<file path="src/rtl/mbm_pkg.sv">
// Shared constants and types for the multi-bank memory scheduler.
// Widths follow the default geometry below; the top-level parameters default to these values.
// Override geometry here, not on the instance, so the derived widths stay consistent.
package mbm_pkg;

  localparam int MBM_N_REQ  = 4;
  localparam int MBM_N_BANK = 4;
  localparam int MBM_ADDR_W = 8;
  localparam int MBM_DATA_W = 32;

  // Bank-select bits come from the bottom of the word address.
  localparam int BSEL_W  = $clog2(MBM_N_BANK);
  localparam int BADDR_W = MBM_ADDR_W - BSEL_W;
  localparam int REQID_W = $clog2(MBM_N_REQ);

  // One outstanding read per bank: who asked for it.
  typedef struct packed {
    logic                vld;
    logic [REQID_W-1:0]  id;
  } rd_tag_t;

endpackage

</file>
<file path="src/rtl/mbm_rr_bank_arb.sv">
// Per-bank round-robin arbiter: first candidate at or after the pointer, searching upward cyclically.
// Latency: purely combinational, grant in the same cycle as the candidates.
// Backpressure: none; losing candidates simply see no grant and retry.
module mbm_rr_bank_arb #(
  parameter int N    = 4,
  parameter int ID_W = 2
) (
  input  logic [N-1:0]    i_cand,
  input  logic [ID_W-1:0] i_ptr,
  output logic [N-1:0]    o_gnt,
  output logic [ID_W-1:0] o_id
);

  logic [2*N-1:0] w_dbl;
  logic [2*N-1:0] w_keep;
  logic [2*N-1:0] w_msk;
  logic [2*N-1:0] w_iso;

  // Duplicate the candidates so the wrap-around search becomes a plain lowest-set-bit search
  // over the doubled vector, starting at bit ptr.
  assign w_dbl  = {i_cand, i_cand};
  assign w_keep = {(2*N){1'b1}} << i_ptr;
  assign w_msk  = w_dbl & w_keep;
  assign w_iso  = w_msk & (-w_msk);
  // Fold the two halves back; only one bit can survive the isolation.
  assign o_gnt  = w_iso[N-1:0] | w_iso[2*N-1:N];

  // One-hot to binary encode of the winner.
  always_comb begin
    o_id = '0;
    for (int k = 0; k < N; k++) begin
      if (o_gnt[k]) begin
        o_id = o_id | ID_W'(k);
      end
    end
  end

endmodule

</file>
<file path="src/rtl/mbm_bank_scheduler.sv">
// Shares N_BANK single-port SRAM banks among N_REQ requesters; bank = low address bits, RR per bank.
// Latency: grant/bank strobe same cycle as request; read data returned to the requester one cycle later.
// Backpressure: req_ready withheld from arbitration losers; responses are never stalled.
module mbm_bank_scheduler
  import mbm_pkg::*;
#(
  parameter int N_REQ  = MBM_N_REQ,
  parameter int N_BANK = MBM_N_BANK,
  parameter int ADDR_W = MBM_ADDR_W,
  parameter int DATA_W = MBM_DATA_W
) (
  input  logic                      clk,
  input  logic                      rst,
  input  logic [N_REQ-1:0]          req_valid,
  input  logic [N_REQ-1:0]          req_we,
  input  logic [N_REQ*ADDR_W-1:0]   req_addr,
  input  logic [N_REQ*DATA_W-1:0]   req_wdata,
  output logic [N_REQ-1:0]          req_ready,
  output logic [N_REQ-1:0]          resp_valid,
  output logic [N_REQ*DATA_W-1:0]   resp_rdata,
  output logic [N_BANK-1:0]         bank_en,
  output logic [N_BANK-1:0]         bank_we,
  output logic [N_BANK*BADDR_W-1:0] bank_addr,
  output logic [N_BANK*DATA_W-1:0]  bank_wdata,
  input  logic [N_BANK*DATA_W-1:0]  bank_rdata
);

  logic [N_REQ-1:0]   w_cand [N_BANK];
  logic [N_REQ-1:0]   w_gnt  [N_BANK];
  logic [REQID_W-1:0] w_win  [N_BANK];
  logic [N_BANK-1:0]  w_any;
  logic [REQID_W-1:0] r_ptr  [N_BANK];
  rd_tag_t            r_tag  [N_BANK];

  // Address decode: each valid requester is a candidate on exactly one bank; nothing competes in reset.
  always_comb begin
    for (int b = 0; b < N_BANK; b++) begin
      w_cand[b] = '0;
    end
    for (int i = 0; i < N_REQ; i++) begin
      for (int b = 0; b < N_BANK; b++) begin
        if (!rst && req_valid[i] && (req_addr[i*ADDR_W +: BSEL_W] == BSEL_W'(b))) begin
          w_cand[b][i] = 1'b1;
        end
      end
    end
  end

  for (genvar b = 0; b < N_BANK; b++) begin : g_arb
    mbm_rr_bank_arb #(
      .N    (N_REQ),
      .ID_W (REQID_W)
    ) u_arb (
      .i_cand (w_cand[b]),
      .i_ptr  (r_ptr[b]),
      .o_gnt  (w_gnt[b]),
      .o_id   (w_win[b])
    );
    assign w_any[b] = |w_gnt[b];
  end

  // Bank-side muxes from each bank's winner; idle banks drive zeros. Grants OR into req_ready.
  always_comb begin
    int k;
    k          = 0;
    bank_en    = '0;
    bank_we    = '0;
    bank_addr  = '0;
    bank_wdata = '0;
    req_ready  = '0;
    for (int b = 0; b < N_BANK; b++) begin
      if (w_any[b]) begin
        k                                = int'(w_win[b]);
        bank_en[b]                       = 1'b1;
        bank_we[b]                       = req_we[k];
        bank_addr[b*BADDR_W +: BADDR_W]  = req_addr[k*ADDR_W + BSEL_W +: BADDR_W];
        bank_wdata[b*DATA_W +: DATA_W]   = req_wdata[k*DATA_W +: DATA_W];
        req_ready                        = req_ready | w_gnt[b];
      end
    end
  end

  // Advance each bank pointer past its winner and remember who issued a read for the return path.
  always_ff @(posedge clk or posedge rst) begin
    if (rst) begin
      for (int b = 0; b < N_BANK; b++) begin
        r_ptr[b] <= '0;
        r_tag[b] <= '0;
      end
    end else begin
      for (int b = 0; b < N_BANK; b++) begin
        if (w_any[b]) begin
          r_ptr[b]     <= (w_win[b] == REQID_W'(N_REQ-1)) ? '0 : w_win[b] + REQID_W'(1);
          r_tag[b].vld <= !req_we[int'(w_win[b])];
          r_tag[b].id  <= w_win[b];
        end else begin
          r_tag[b].vld <= 1'b0;
        end
      end
    end
  end

  // Response demux: a requester is granted on at most one bank, so tags never collide on an id.
  always_comb begin
    int k;
    k          = 0;
    resp_valid = '0;
    resp_rdata = '0;
    for (int b = 0; b < N_BANK; b++) begin
      if (r_tag[b].vld) begin
        k                               = int'(r_tag[b].id);
        resp_valid[k]                   = 1'b1;
        resp_rdata[k*DATA_W +: DATA_W]  = bank_rdata[b*DATA_W +: DATA_W];
      end
    end
  end

endmodule

</file>
<file path="config.mk">
export PLATFORM = asap7
export DESIGN_NAME = mbm_bank_scheduler
export DESIGN_NICKNAME = d
export VERILOG_FILES = /design/src/rtl/mbm_pkg.sv /design/src/rtl/mbm_rr_bank_arb.sv /design/src/rtl/mbm_bank_scheduler.sv
export SDC_FILE = /design/constraint.sdc
export NUM_CORES = 1
export LEC_CHECK = 0
export BUFFER_PORTS_ARGS = -buffer_cell BUFx4_ASAP7_75t_R
export CAP_MARGIN = 0
export CORE_UTILIZATION = 47
export CORNER = BC
export DETAILED_ROUTE_END_ITERATION = 8
export GPL_ROUTABILITY_DRIVEN = 1
export PLACE_DENSITY = 0.81
export SLEW_MARGIN = 25
export SYNTH_ARGS = -nofsm -noshare
export SYNTH_HDL_FRONTEND = slang
export SYNTH_SLANG_ARGS = --single-unit
</file>
<file path="constraint.sdc">
# times in ps, capacitances in fF
create_clock -name clk -period 385 [get_ports clk]
set_input_delay 96.25 -clock clk [delete_from_list [all_inputs] [get_ports clk]]
set_output_delay 96.25 -clock clk [all_outputs]
set_load 1 [all_outputs]
</file>
# Yosys cells after proc, flatten, opt, wreduce, memory -nomap -nowiden
# Index checks and enable logic that the tools add are counted.
word_totals:
  elab_cells: 215
  reg_bits: 20
  output_inout_bits: 296
op_classes:
  bitwise: 19
  add_sub_neg: 16
  reduce_logical: 37
  order_cmp: 12
  shifts: 20
  mux: 83
  n_eq_ne: 16
op_table:
  columns: ["op", "count"]
  rows:
  - ["128-bit two-way mux", 4]
  - ["32-bit by 33-bit variable shift with 128-bit output (first input constant)", 4]
  - ["128-bit by 8-bit variable part select with 32-bit output", 4]
  - ["32-bit by 33-bit variable part select with 128-bit output", 4]
  - ["128-bit bitwise mux", 3]
  - ["7-bit negator with 33-bit output", 4]
  - ["128-bit bitwise AND", 1]
  - ["32-bit two-way mux", 4]
  - ["32-bit by 7-bit variable part select with 6-bit output", 4]
  - ["8-bit bitwise AND", 8]
  - ["1-bit two-way mux", 40]
  - ["4-bit OR", 10]
  - ["4-bit two-way mux", 8]
  - ["8-bit negator", 4]
  - ["8-bit by 2-bit << shifter with 8-bit output (first input constant)", 4]
  - ["5-bit by 2-bit adder with 6-bit output (second input constant)", 4]
  - ["2-bit equality test (second input constant)", 12]
  - ["1-bit logical AND", 24]
  - ["2-bit by 3-bit less-than comparator with 1-bit output (second input constant)", 8]
  - ["2-bit two-way mux", 12]
  - ["6-bit two-way mux", 4]
  - ["4-bit OR reduction", 4]
  - ["2-bit by 1-bit adder with 2-bit output (second input constant)", 4]
  - ["1-bit binary-select mux with 2-bit select", 4]
  - ["other kinds (5)", 21]

# Depth between registers and ports, before layout
# Gate-level depths: netlist of run 1.
depth:
  depth_word: 16
  depth_mapped: 11

# Cells and area by module
# A second synthesis of run 1 with hierarchy kept.
unflattened:
  hier_cells: 2013
  hier_area_um2: 201.787
modules_own_cells:
  columns: ["mod", "n_inst", "area_per_inst_um2", "cells_each"]
  rows:
  - ["mbm_bank_scheduler", 1, 189.569, 1897]
  - ["mbm_rr_bank_arb at g_arb[0].u_arb ...", 3, 3.047, 29]
  - ["mbm_rr_bank_arb at g_arb[3].u_arb", 1, 3.076, 29]

# Worst setup path before layout of run 1
# Ideal clock, no wire load.
synth_path:
  path_kind: "input to output"
  start: "input rst"
  end: "output bank_addr[10]"
  arrival_ps: 298.1
  n_path_buf: 3
  setup_slack_ps: -9.3
  path_stages: 9
  required_ps: 288.8
  cell_sequence: "INVx2 BUFx3 AND4x1 AO21x1 NAND3x1 BUFx3 BUFx2 AO21x1 OA211x2"
synth_via:
  elab_chain_cells: 14
  word_cells_on_any_way: 24
  classes_between: "add/sub: 2; shift: 1; mux: 8; bitwise: 3; reduce/logical: 10"
synth_rtl:
  columns: ["element", "line_no", "rtl"]
  rows:
  - ["start, declared", "mbm_bank_scheduler.sv:13", "input logic rst,"]
  - ["1-bit logical NOT (no line) (*)", null, null]
  - ["1-bit logical AND (2 in a row)", "mbm_bank_scheduler.sv:42", "if (!rst && req_valid[i] && (req_addr[i*ADDR_W +: BSEL_W] == BSEL_W'(b))) begin"]
  - ["1-bit two-way mux", "mbm_bank_scheduler.sv:42", null]
  - ["8-bit bitwise AND (*)", "mbm_rr_bank_arb.sv:23", "assign w_msk = w_dbl & w_keep;"]
  - ["8-bit negator", "mbm_rr_bank_arb.sv:24", "assign w_iso = w_msk & (-w_msk);"]
  - ["8-bit bitwise AND (*)", "mbm_rr_bank_arb.sv:24", null]
  - ["4-bit OR (*)", "mbm_rr_bank_arb.sv:26", "assign o_gnt = w_iso[N-1:0] | w_iso[2*N-1:N];"]
  - ["1-bit two-way mux", "mbm_rr_bank_arb.sv:32", "if (o_gnt[k]) begin"]
  - ["2-bit two-way mux (2 in a row)", "mbm_rr_bank_arb.sv:32", null]
  - ["5-bit by 2-bit adder with 6-bit output", "mbm_bank_scheduler.sv:76", "bank_addr[b*BADDR_W +: BADDR_W] = req_addr[k*ADDR_W + BSEL_W +: BADDR_W];"]
  - ["32-bit by 7-bit variable part select with 6-bit output", "mbm_bank_scheduler.sv:76", null]
  - ["6-bit two-way mux (*)", "mbm_bank_scheduler.sv:72", "if (w_any[b]) begin"]
  - ["end, declared", "mbm_bank_scheduler.sv:23", "output logic [N_BANK*BADDR_W-1:0] bank_addr,"]
# Every way passes the cells marked *; elsewhere a longest branch is shown, timed or not.

# Worst setup path after layout of run 1
layout_path:
  start: "input req_addr[1]"
  end: "output bank_addr[11]"
layout_via:
  elab_chain_cells: 13
  word_cells_on_any_way: 14
  classes_between: "add/sub: 2; eq/ne: 1; shift: 1; mux: 5; bitwise: 3; reduce/logical: 2"
layout_rtl:
  columns: ["element", "line_no", "rtl"]
  rows:
  - ["start, declared", "mbm_bank_scheduler.sv:16", "input logic [N_REQ*ADDR_W-1:0] req_addr,"]
  - ["2-bit by 1-bit equality test with 1-bit output", "mbm_bank_scheduler.sv:42", null]
  - ["1-bit logical AND", "mbm_bank_scheduler.sv:42", null]
  - ["1-bit two-way mux", "mbm_bank_scheduler.sv:42", null]
  - ["8-bit bitwise AND", "mbm_rr_bank_arb.sv:23", null]
  - ["8-bit negator", "mbm_rr_bank_arb.sv:24", null]
  - ["8-bit bitwise AND", "mbm_rr_bank_arb.sv:24", null]
  - ["4-bit OR", "mbm_rr_bank_arb.sv:26", null]
  - ["1-bit two-way mux", "mbm_rr_bank_arb.sv:32", null]
  - ["2-bit two-way mux (2 in a row)", "mbm_rr_bank_arb.sv:32", null]
  - ["5-bit by 2-bit adder with 6-bit output", "mbm_bank_scheduler.sv:76", null]
  - ["32-bit by 7-bit variable part select with 6-bit output", "mbm_bank_scheduler.sv:76", null]
  - ["6-bit two-way mux (*)", "mbm_bank_scheduler.sv:72", null]
# Marks and branches as above.

==> flow_summary.json, run 1 <==
{
  "num_rows": 74,
  "setup_slack_ps": -38.1,
  "syn_to_final_growth_pct": 43.5,
  "ys_warn_count": 1,
  "chipWidth_um": 22.1,
  "grt_pass1_vias": 22400,
  "endpoint_kind": "primary output",
  "cts_hold_buf": 0,
  "grt_max_degree": 40,
  "seq_area_frac_synth_pct": 4.00,
  "crit_arrival_ps": 327,
  "crit_required_ps": 289,
  "drt_iter0_markers": 1105,
  "switchingPower_uw": 725,
  "hold_violations": 0,
  "clockPowerShare_pct": 2.7,
  "vias": 26800,
  "start_util_pct": 47.3,
  "swShare_pct": 42.3,
  "p_leak_uw": 0.216,
  "slew_violations": 0,
  "startpoint": "req_addr[1]",
  "wl_per_cell_um": 3.72,
  "boundaryPins": 594,
  "fin_area_um2": 272,
  "layout_common_cells": "BUFx4, AO21x1, OA211x2",
  "vias_per_cell": 10.3,
  "internal-power_uw": 988,
  "crit_fanout": 22,
  "core_um2": 400,
  "hold_slack_ps": 45.5,
  "postSynthCellCount": 1817,
  "p_per_area_nw_per_um2": 6300,
  "clock_sinks": 20,
  "dieArea_um2": 487,
  "ir_drop_mv": 2.68,
  "clockBufferDepth": 2,
  "cts_inserted_buffers": 3,
  "worstPathCellList": "BUFx4 -> INVx2 -> BUFx3 -> AND5x1 -> OA21x2 -> OAI22x1 -> BUFx3 -> NOR2x2 -> BUFx6f -> OA211x2 -> BUFx4",
  "fin_tns_setup_ps": -4879,
  "dr_wl_m3_um": 4230,
  "fin_util_pct": 67.9,
  "r2r_slack_ps": 107,
  "die-height_um": 22.1,
  "rsz0062_at_grt": "true",
  "cp_slowest_cell": "OA211x2",
  "drv_cap": 0,
  "final_cells": 2593,
  "drtAntennaViolNets": 0,
  "cts-root-buf": "BUFx4",
  "wl_m4_um": 2310,
  "reg2regPathDepth": 10,
  "gr-usage-all-layers_pct": 21.7,
  "wl_m2_um": 2330,
  "syn_area_um2": 189,
  "synth_seq_cells": 20,
  "final_common_cell": "BUFx4",
  "htreeDepth": 1,
  "timing.final.crit_share_pct": 110,
  "routabilityCongestion": 0.645,
  "grt_first_pass_wirelength_um": 13300,
  "cts_tree": "built",
  "violations": "setup timing",
  "dp.cells": 2536,
  "drt_wl_total_um": 9640,
  "p_comb_share_pct": 90.3,
  "first_pass_iters": 7,
  "final_nets": 2744,
  "power_frac_seq_pct": 7.0,
  "min_period_ps": 423,
  "maxSlewHeadroom_pct": 48.3,
  "slowest_delay_ps": 31,
  "hp-class": "flop to flop",
  "antennaDiodeCount": 0,
  "max_freq_mhz": 2360,
  "worstReg2RegStart": "r_ptr[0]$_DFFE_PP0P_",
  "clk_pin_slew_ps": 18,
  "dpl.hpwl_um": 6930,
  "avgSynthCellArea_um2": 0.104,
  "synth.distinct_cells": 39,
  "crit_type": "primary input to primary output",
  "portBuffers": 593,
  "start_kind": "primary input",
  "setup_viol": 162,
  "layout-drive-gt1-share_pct": 52.2,
  "grt-ovfl-total": 0,
  "worstMarginPinSlew_ps": 166,
  "outcome": "complete, but fails checks",
  "rr_endpoint": "r_ptr[1]$_DFFE_PP0P_",
  "clk-insertion-delay-late_ps": 40,
  "drcViolationCount": 0,
  "placed_area_um2": 260,
  "fin_worst_skew_ps": 2.19,
  "cp-endpoint": "bank_addr[11]"
}
stage by stage:
stage / worst slack [ps] / power, µW
after global placement: -36.5 / 1550
after floorplan: 0.0169 / 947
after detailed placement: -40.8 / 1560
final: -38.1 / 1710
after global routing: -39.2 / 1740
after CTS: -25.8 / 1660
critical path: cells and delay by family:
kind	cells	cell delay (ps)
buffers and inverters	6	100
AOI/OAI and AO/OA	3	73
and+or+nand+nor	2	39
final cells by class:
class | instances | area (µm²)
clock buffer | 3 | 0.306
sequential | 20 | 7.58
inverter | 78 | 3.72
fill | 1971 | 128
clock inverter | 1 | 0.0729
multi-input combinational | 1445 | 158
timing repair buffer | 878 | 96.9
tie | 20 | 0.875
tap | 148 | 4.32
routing by layer:
layer	up-vias	share of wire (%)	GRT usage, %
M4	878	24	10.3
M6	2	0.23	0
M2	12900	24	45.6
M5	45	7.8	7.76
M1	8721	-	-
M7	-	0.031	0
M3	4242	44	42.7
cells by family after synthesis:
family	after synthesis	synth area share, %
simple gates	474	24.5
buf+inv	351	13.0
other cells	1	0.0231
compound gates	971	58.6
flops	20	4.00
repair_timing:
action | CTS | global route
cloned | 12 | 12
setup buffers | 18 | 13
setup endpoints to repair | 163 | 163
pin swaps | 85 | 84
resized for setup | 162 | 83
power by group through the flow:
stage	combinational, µW	clock [µW]	sequential [µW]
CTS	1490	45.9	120
detailed placement	1440	0	121
global placement	1430	0	121
global route	1570	48.2	121
finish	1550	46.8	120
floorplan	828	0	119
cells in the mapped netlist, drive strengths merged:
| cell | count | area [µm²] |
|---|---|---|
| AO21 | 302 | 26.4 |
| OA211 | 285 | 33.2 |
| BUF | 273 | 21.1 |
| AO221 | 134 | 19.5 |
| AND3 | 131 | 11.5 |
| OR4 | 130 | 13.3 |
| AND4 | 129 | 13.2 |
| AOI21 | 121 | 14.1 |
| INV | 78 | 3.48 |
| AO32 | 43 | 5.02 |
| OA22 | 43 | 6.27 |
| OR3 | 21 | 1.84 |
| DFFASRHQN | 20 | 7.58 |
| NAND2 | 20 | 1.75 |
| OA21 | 16 | 1.63 |
| NOR2 | 13 | 1.14 |
| NAND3 | 8 | 1.28 |
| OAI21 | 8 | 0.933 |
| OR5 | 7 | 0.816 |
| AND2 | 5 | 0.437 |
| AOI211 | 4 | 0.700 |
| OAI22 | 4 | 0.583 |
| OR2 | 4 | 0.350 |
| AND5 | 3 | 0.350 |
| AO31 | 3 | 0.700 |
| AOI221 | 3 | 0.612 |
| NOR3 | 3 | 0.481 |
| AO211 | 2 | 0.467 |
| OA221 | 2 | 0.467 |
| OA31 | 1 | 0.219 |
| TIEHI | 1 | 0.0437 |
sequential cells by signal (all words and copies together), names as in the netlist:
| name | count |
|---|---|
| r_ptr | 8 |
| r_tag | 12 |
worst min-delay path by stage:
stage / cells past startpoint / end / slack (ps) / start
2_1_floorplan: 1 / r_tag[9]$_DFFE_PP0P_ / 43 / r_tag[9]$_DFFE_PP0P_
3_3_place_gp: 1 / r_ptr[4]$_DFFE_PP0P_ / 43 / r_ptr[4]$_DFFE_PP0P_
3_5_place_dp: 1 / r_ptr[4]$_DFFE_PP0P_ / 45 / r_ptr[4]$_DFFE_PP0P_
4_1_cts: 1 / r_ptr[4]$_DFFE_PP0P_ / 45 / r_ptr[4]$_DFFE_PP0P_
5_1_grt: 1 / r_ptr[4]$_DFFE_PP0P_ / 46 / r_ptr[4]$_DFFE_PP0P_
6_report: 1 / r_ptr[4]$_DFFE_PP0P_ / 46 / r_ptr[4]$_DFFE_PP0P_
Note: power is estimated with default switching activity, not from simulation.
==> run 2: changes to the inputs <==
Settings changed: CORE_MARGIN from default to 1.2, CTS_CLUSTER_SIZE from default to 10, SLEW_MARGIN 25 to default.
==> run 2 against run 1 <==
  * Register-to-register slack got worse by 13 ps
  * Critical path depth down 1
  * Sequential cell count did not move
  * The flow still finishes with violations (setup timing)
  * Highest routed layer unchanged
  * Largest cell class unchanged
  * Worst hold slack improved by 0.81 ps
  * Wire length is 18% higher
  * Via count grew 8.1%
  * Clock power increased by 23%
  * First-iteration DRC count up 19%
  * Count of clock-buffer cells in the layout is 1 higher
  * Design area increased by 7.8%
==> flow_summary.json, run 2 (synthesized netlist as in run 1, its figures left out) <==
{
  "outcome": "complete, but fails checks",
  "violations": "setup timing",
  "min-delay-start": "r_tag[0]$_DFFE_PP0P_",
  "setup_viol": 161,
  "grt_first_pass_wirelength_um": 15200,
  "clockBufferDepth": 2,
  "antennaDiodeCount": 0,
  "wl_per_cell_um": 4.23,
  "cp_top_family": "simple AND/OR/NAND/NOR gates",
  "worstPathCellList": "BUFx12f -> BUFx6f -> OR4x1 -> BUFx3 -> OR3x2 -> BUFx12f -> AND4x1 -> AO21x1 -> OA211x2 -> BUFx4f",
  "portBuffers": 593,
  "timing.final.crit_share_pct": 112,
  "p_leak_uw": 0.246,
  "endpoint_kind": "primary output",
  "setup_slack_ps": -45.3,
  "final_common_cell": "BUFx4",
  "die-height_um": 22.5,
  "layout-drive-gt1-share_pct": 54.5,
  "startpoint": "req_addr[0]",
  "largestRegisters": "r_tag: 12 flops, r_ptr: 8 flops",
  "vias_per_cell": 10.8,
  "num_rows": 73,
  "first_pass_iters": 8,
  "worstReg2RegStart": "r_ptr[7]$_DFFE_PP0P_",
  "max_freq_mhz": 2320,
  "drtAntennaViolNets": 0,
  "clk-insertion-delay-late_ps": 40,
  "crit_fanout": 40,
  "fin_tns_setup_ps": -4544,
  "gr-usage-all-layers_pct": 24.2,
  "worstMarginPinSlew_ps": 107,
  "fin_util_pct": 74.3,
  "cpMostUsedCell": "BUFx12f",
  "hp-class": "flop to flop",
  "grt-ovfl-total": 0,
  "fin_worst_skew_ps": 1.84,
  "syn_to_final_growth_pct": 54.8,
  "drv_cap": 0,
  "crit_required_ps": 289,
  "hold_slack_ps": 46.3,
  "p_per_area_nw_per_um2": 6690,
  "htreeDepth": 1,
  "slew_violations": 0,
  "final.fill_count": 1715,
  "final_nets": 2836,
  "drt_wl_total_um": 11300,
  "largest_reg_flops": 12,
  "cts_inserted_buffers": 3,
  "clk_pin_slew_ps": 19,
  "grt_pass1_vias": 24300,
  "placed_area_um2": 258,
  "fin_area_um2": 293,
  "layout_common_cells": "BUFx4, AO21x1, OA211x2",
  "core_um2": 395,
  "seqCellArea_um2": 7.58,
  "crit_arrival_ps": 334,
  "dieArea_um2": 505,
  "start_kind": "primary input",
  "ir_drop_mv": 2.65,
  "drcViolationCount": 0,
  "rsz0062_at_grt": "true",
  "chipWidth_um": 22.5,
  "dpl.hpwl_um": 7140,
  "grt_max_degree": 41,
  "min_period_ps": 430,
  "top_register": "r_tag",
  "cts_tree": "built",
  "maxSlewHeadroom_pct": 66.5,
  "slowest_delay_ps": 32,
  "start_util_pct": 48.0,
  "cp_slowest_cell": "OR3x2",
  "multiInputGateArea_um2": 159,
  "clock_sinks": 20,
  "hold_violations": 0,
  "drt_iter0_markers": 1317,
  "cts-root-buf": "BUFx4",
  "crit_type": "primary input to primary output",
  "critPathBufInv": 5,
  "routabilityCongestion": 0.645,
  "vias": 29000,
  "cts_hold_buf": 0,
  "boundaryPins": 594
}
[run 2: cell types whose count changed in the layout (fill, tap and decap cells not counted), sizes merged]
cell / delta
INV: +4
BUF: +88
[run 2: routing by layer]
layer	track usage, %	wire (µm)	vias to the layer above
M7	0.755	61	-
M6	0.171	80	22
M5	12.5	1210	116
M4	14.3	2780	1420
M3	45.1	4680	5001
M2	47.1	2540	13600
M1	-	-	8903
[run 2: worst paths after layout]
path | to | depth (start not counted) | slack (ps)
max in group asynchronous | r_tag[11]$_DFF_PP0_ | 4 | 274
min in group asynchronous | r_ptr[1]$_DFFE_PP0P_ | 3 | 69
min reg2reg | r_tag[0]$_DFFE_PP0P_ | 1 | 46
max | bank_wdata[3] | 10 | -45
min | r_tag[0]$_DFFE_PP0P_ | 1 | 46
max reg2reg | r_tag[11]$_DFF_PP0_ | 11 | 93
[run 2: stage by stage]
step           setup WS, ps  power, µW  cells
2_1_floorplan        0.0169        947   1836
3_3_place_gp          -55.2       1530   2516
3_5_place_dp          -56.3       1540   2516
4_1_cts               -25.7       1860   2652
5_1_grt               -45.7       1980   2683
6_report              -45.3       1960   2683
[run 2: layout make-up]
class	count	share of cell area, %
Multi-Input combinational cell	1445	54.2
Timing Repair inverter	5	0.199
Tap cell	146	1.45
Tie cell	20	0.298
Clock buffer	4	0.164
Timing Repair Buffer	965	39.7
Inverter	78	1.37
Sequential cell	20	2.59
[run 2: timing repair]
action,4_1_cts,5_1_grt
setup endpoints to repair,163,163
setup buffers,72,34
gates cloned,62,9
resized for setup,495,125
pin swaps,230,144
[run 2: worst register-to-register path, stage by stage (launching register included)]
cell,delay [ps]
DFFASRHQNx1,49
NOR2x1,13
OR5x1,47
BUFx3,23
INVx1,13
AO21x2,27
AOI211x1,16
BUFx10,28
INVx5,16
BUFx6f,15
BUFx3,16
OA21x2,17
[run 2: where the power goes]
group	internal (µW)	switching (µW)
sequential	93.3	23.7
combinational	1020	768
clock	30.4	27.0
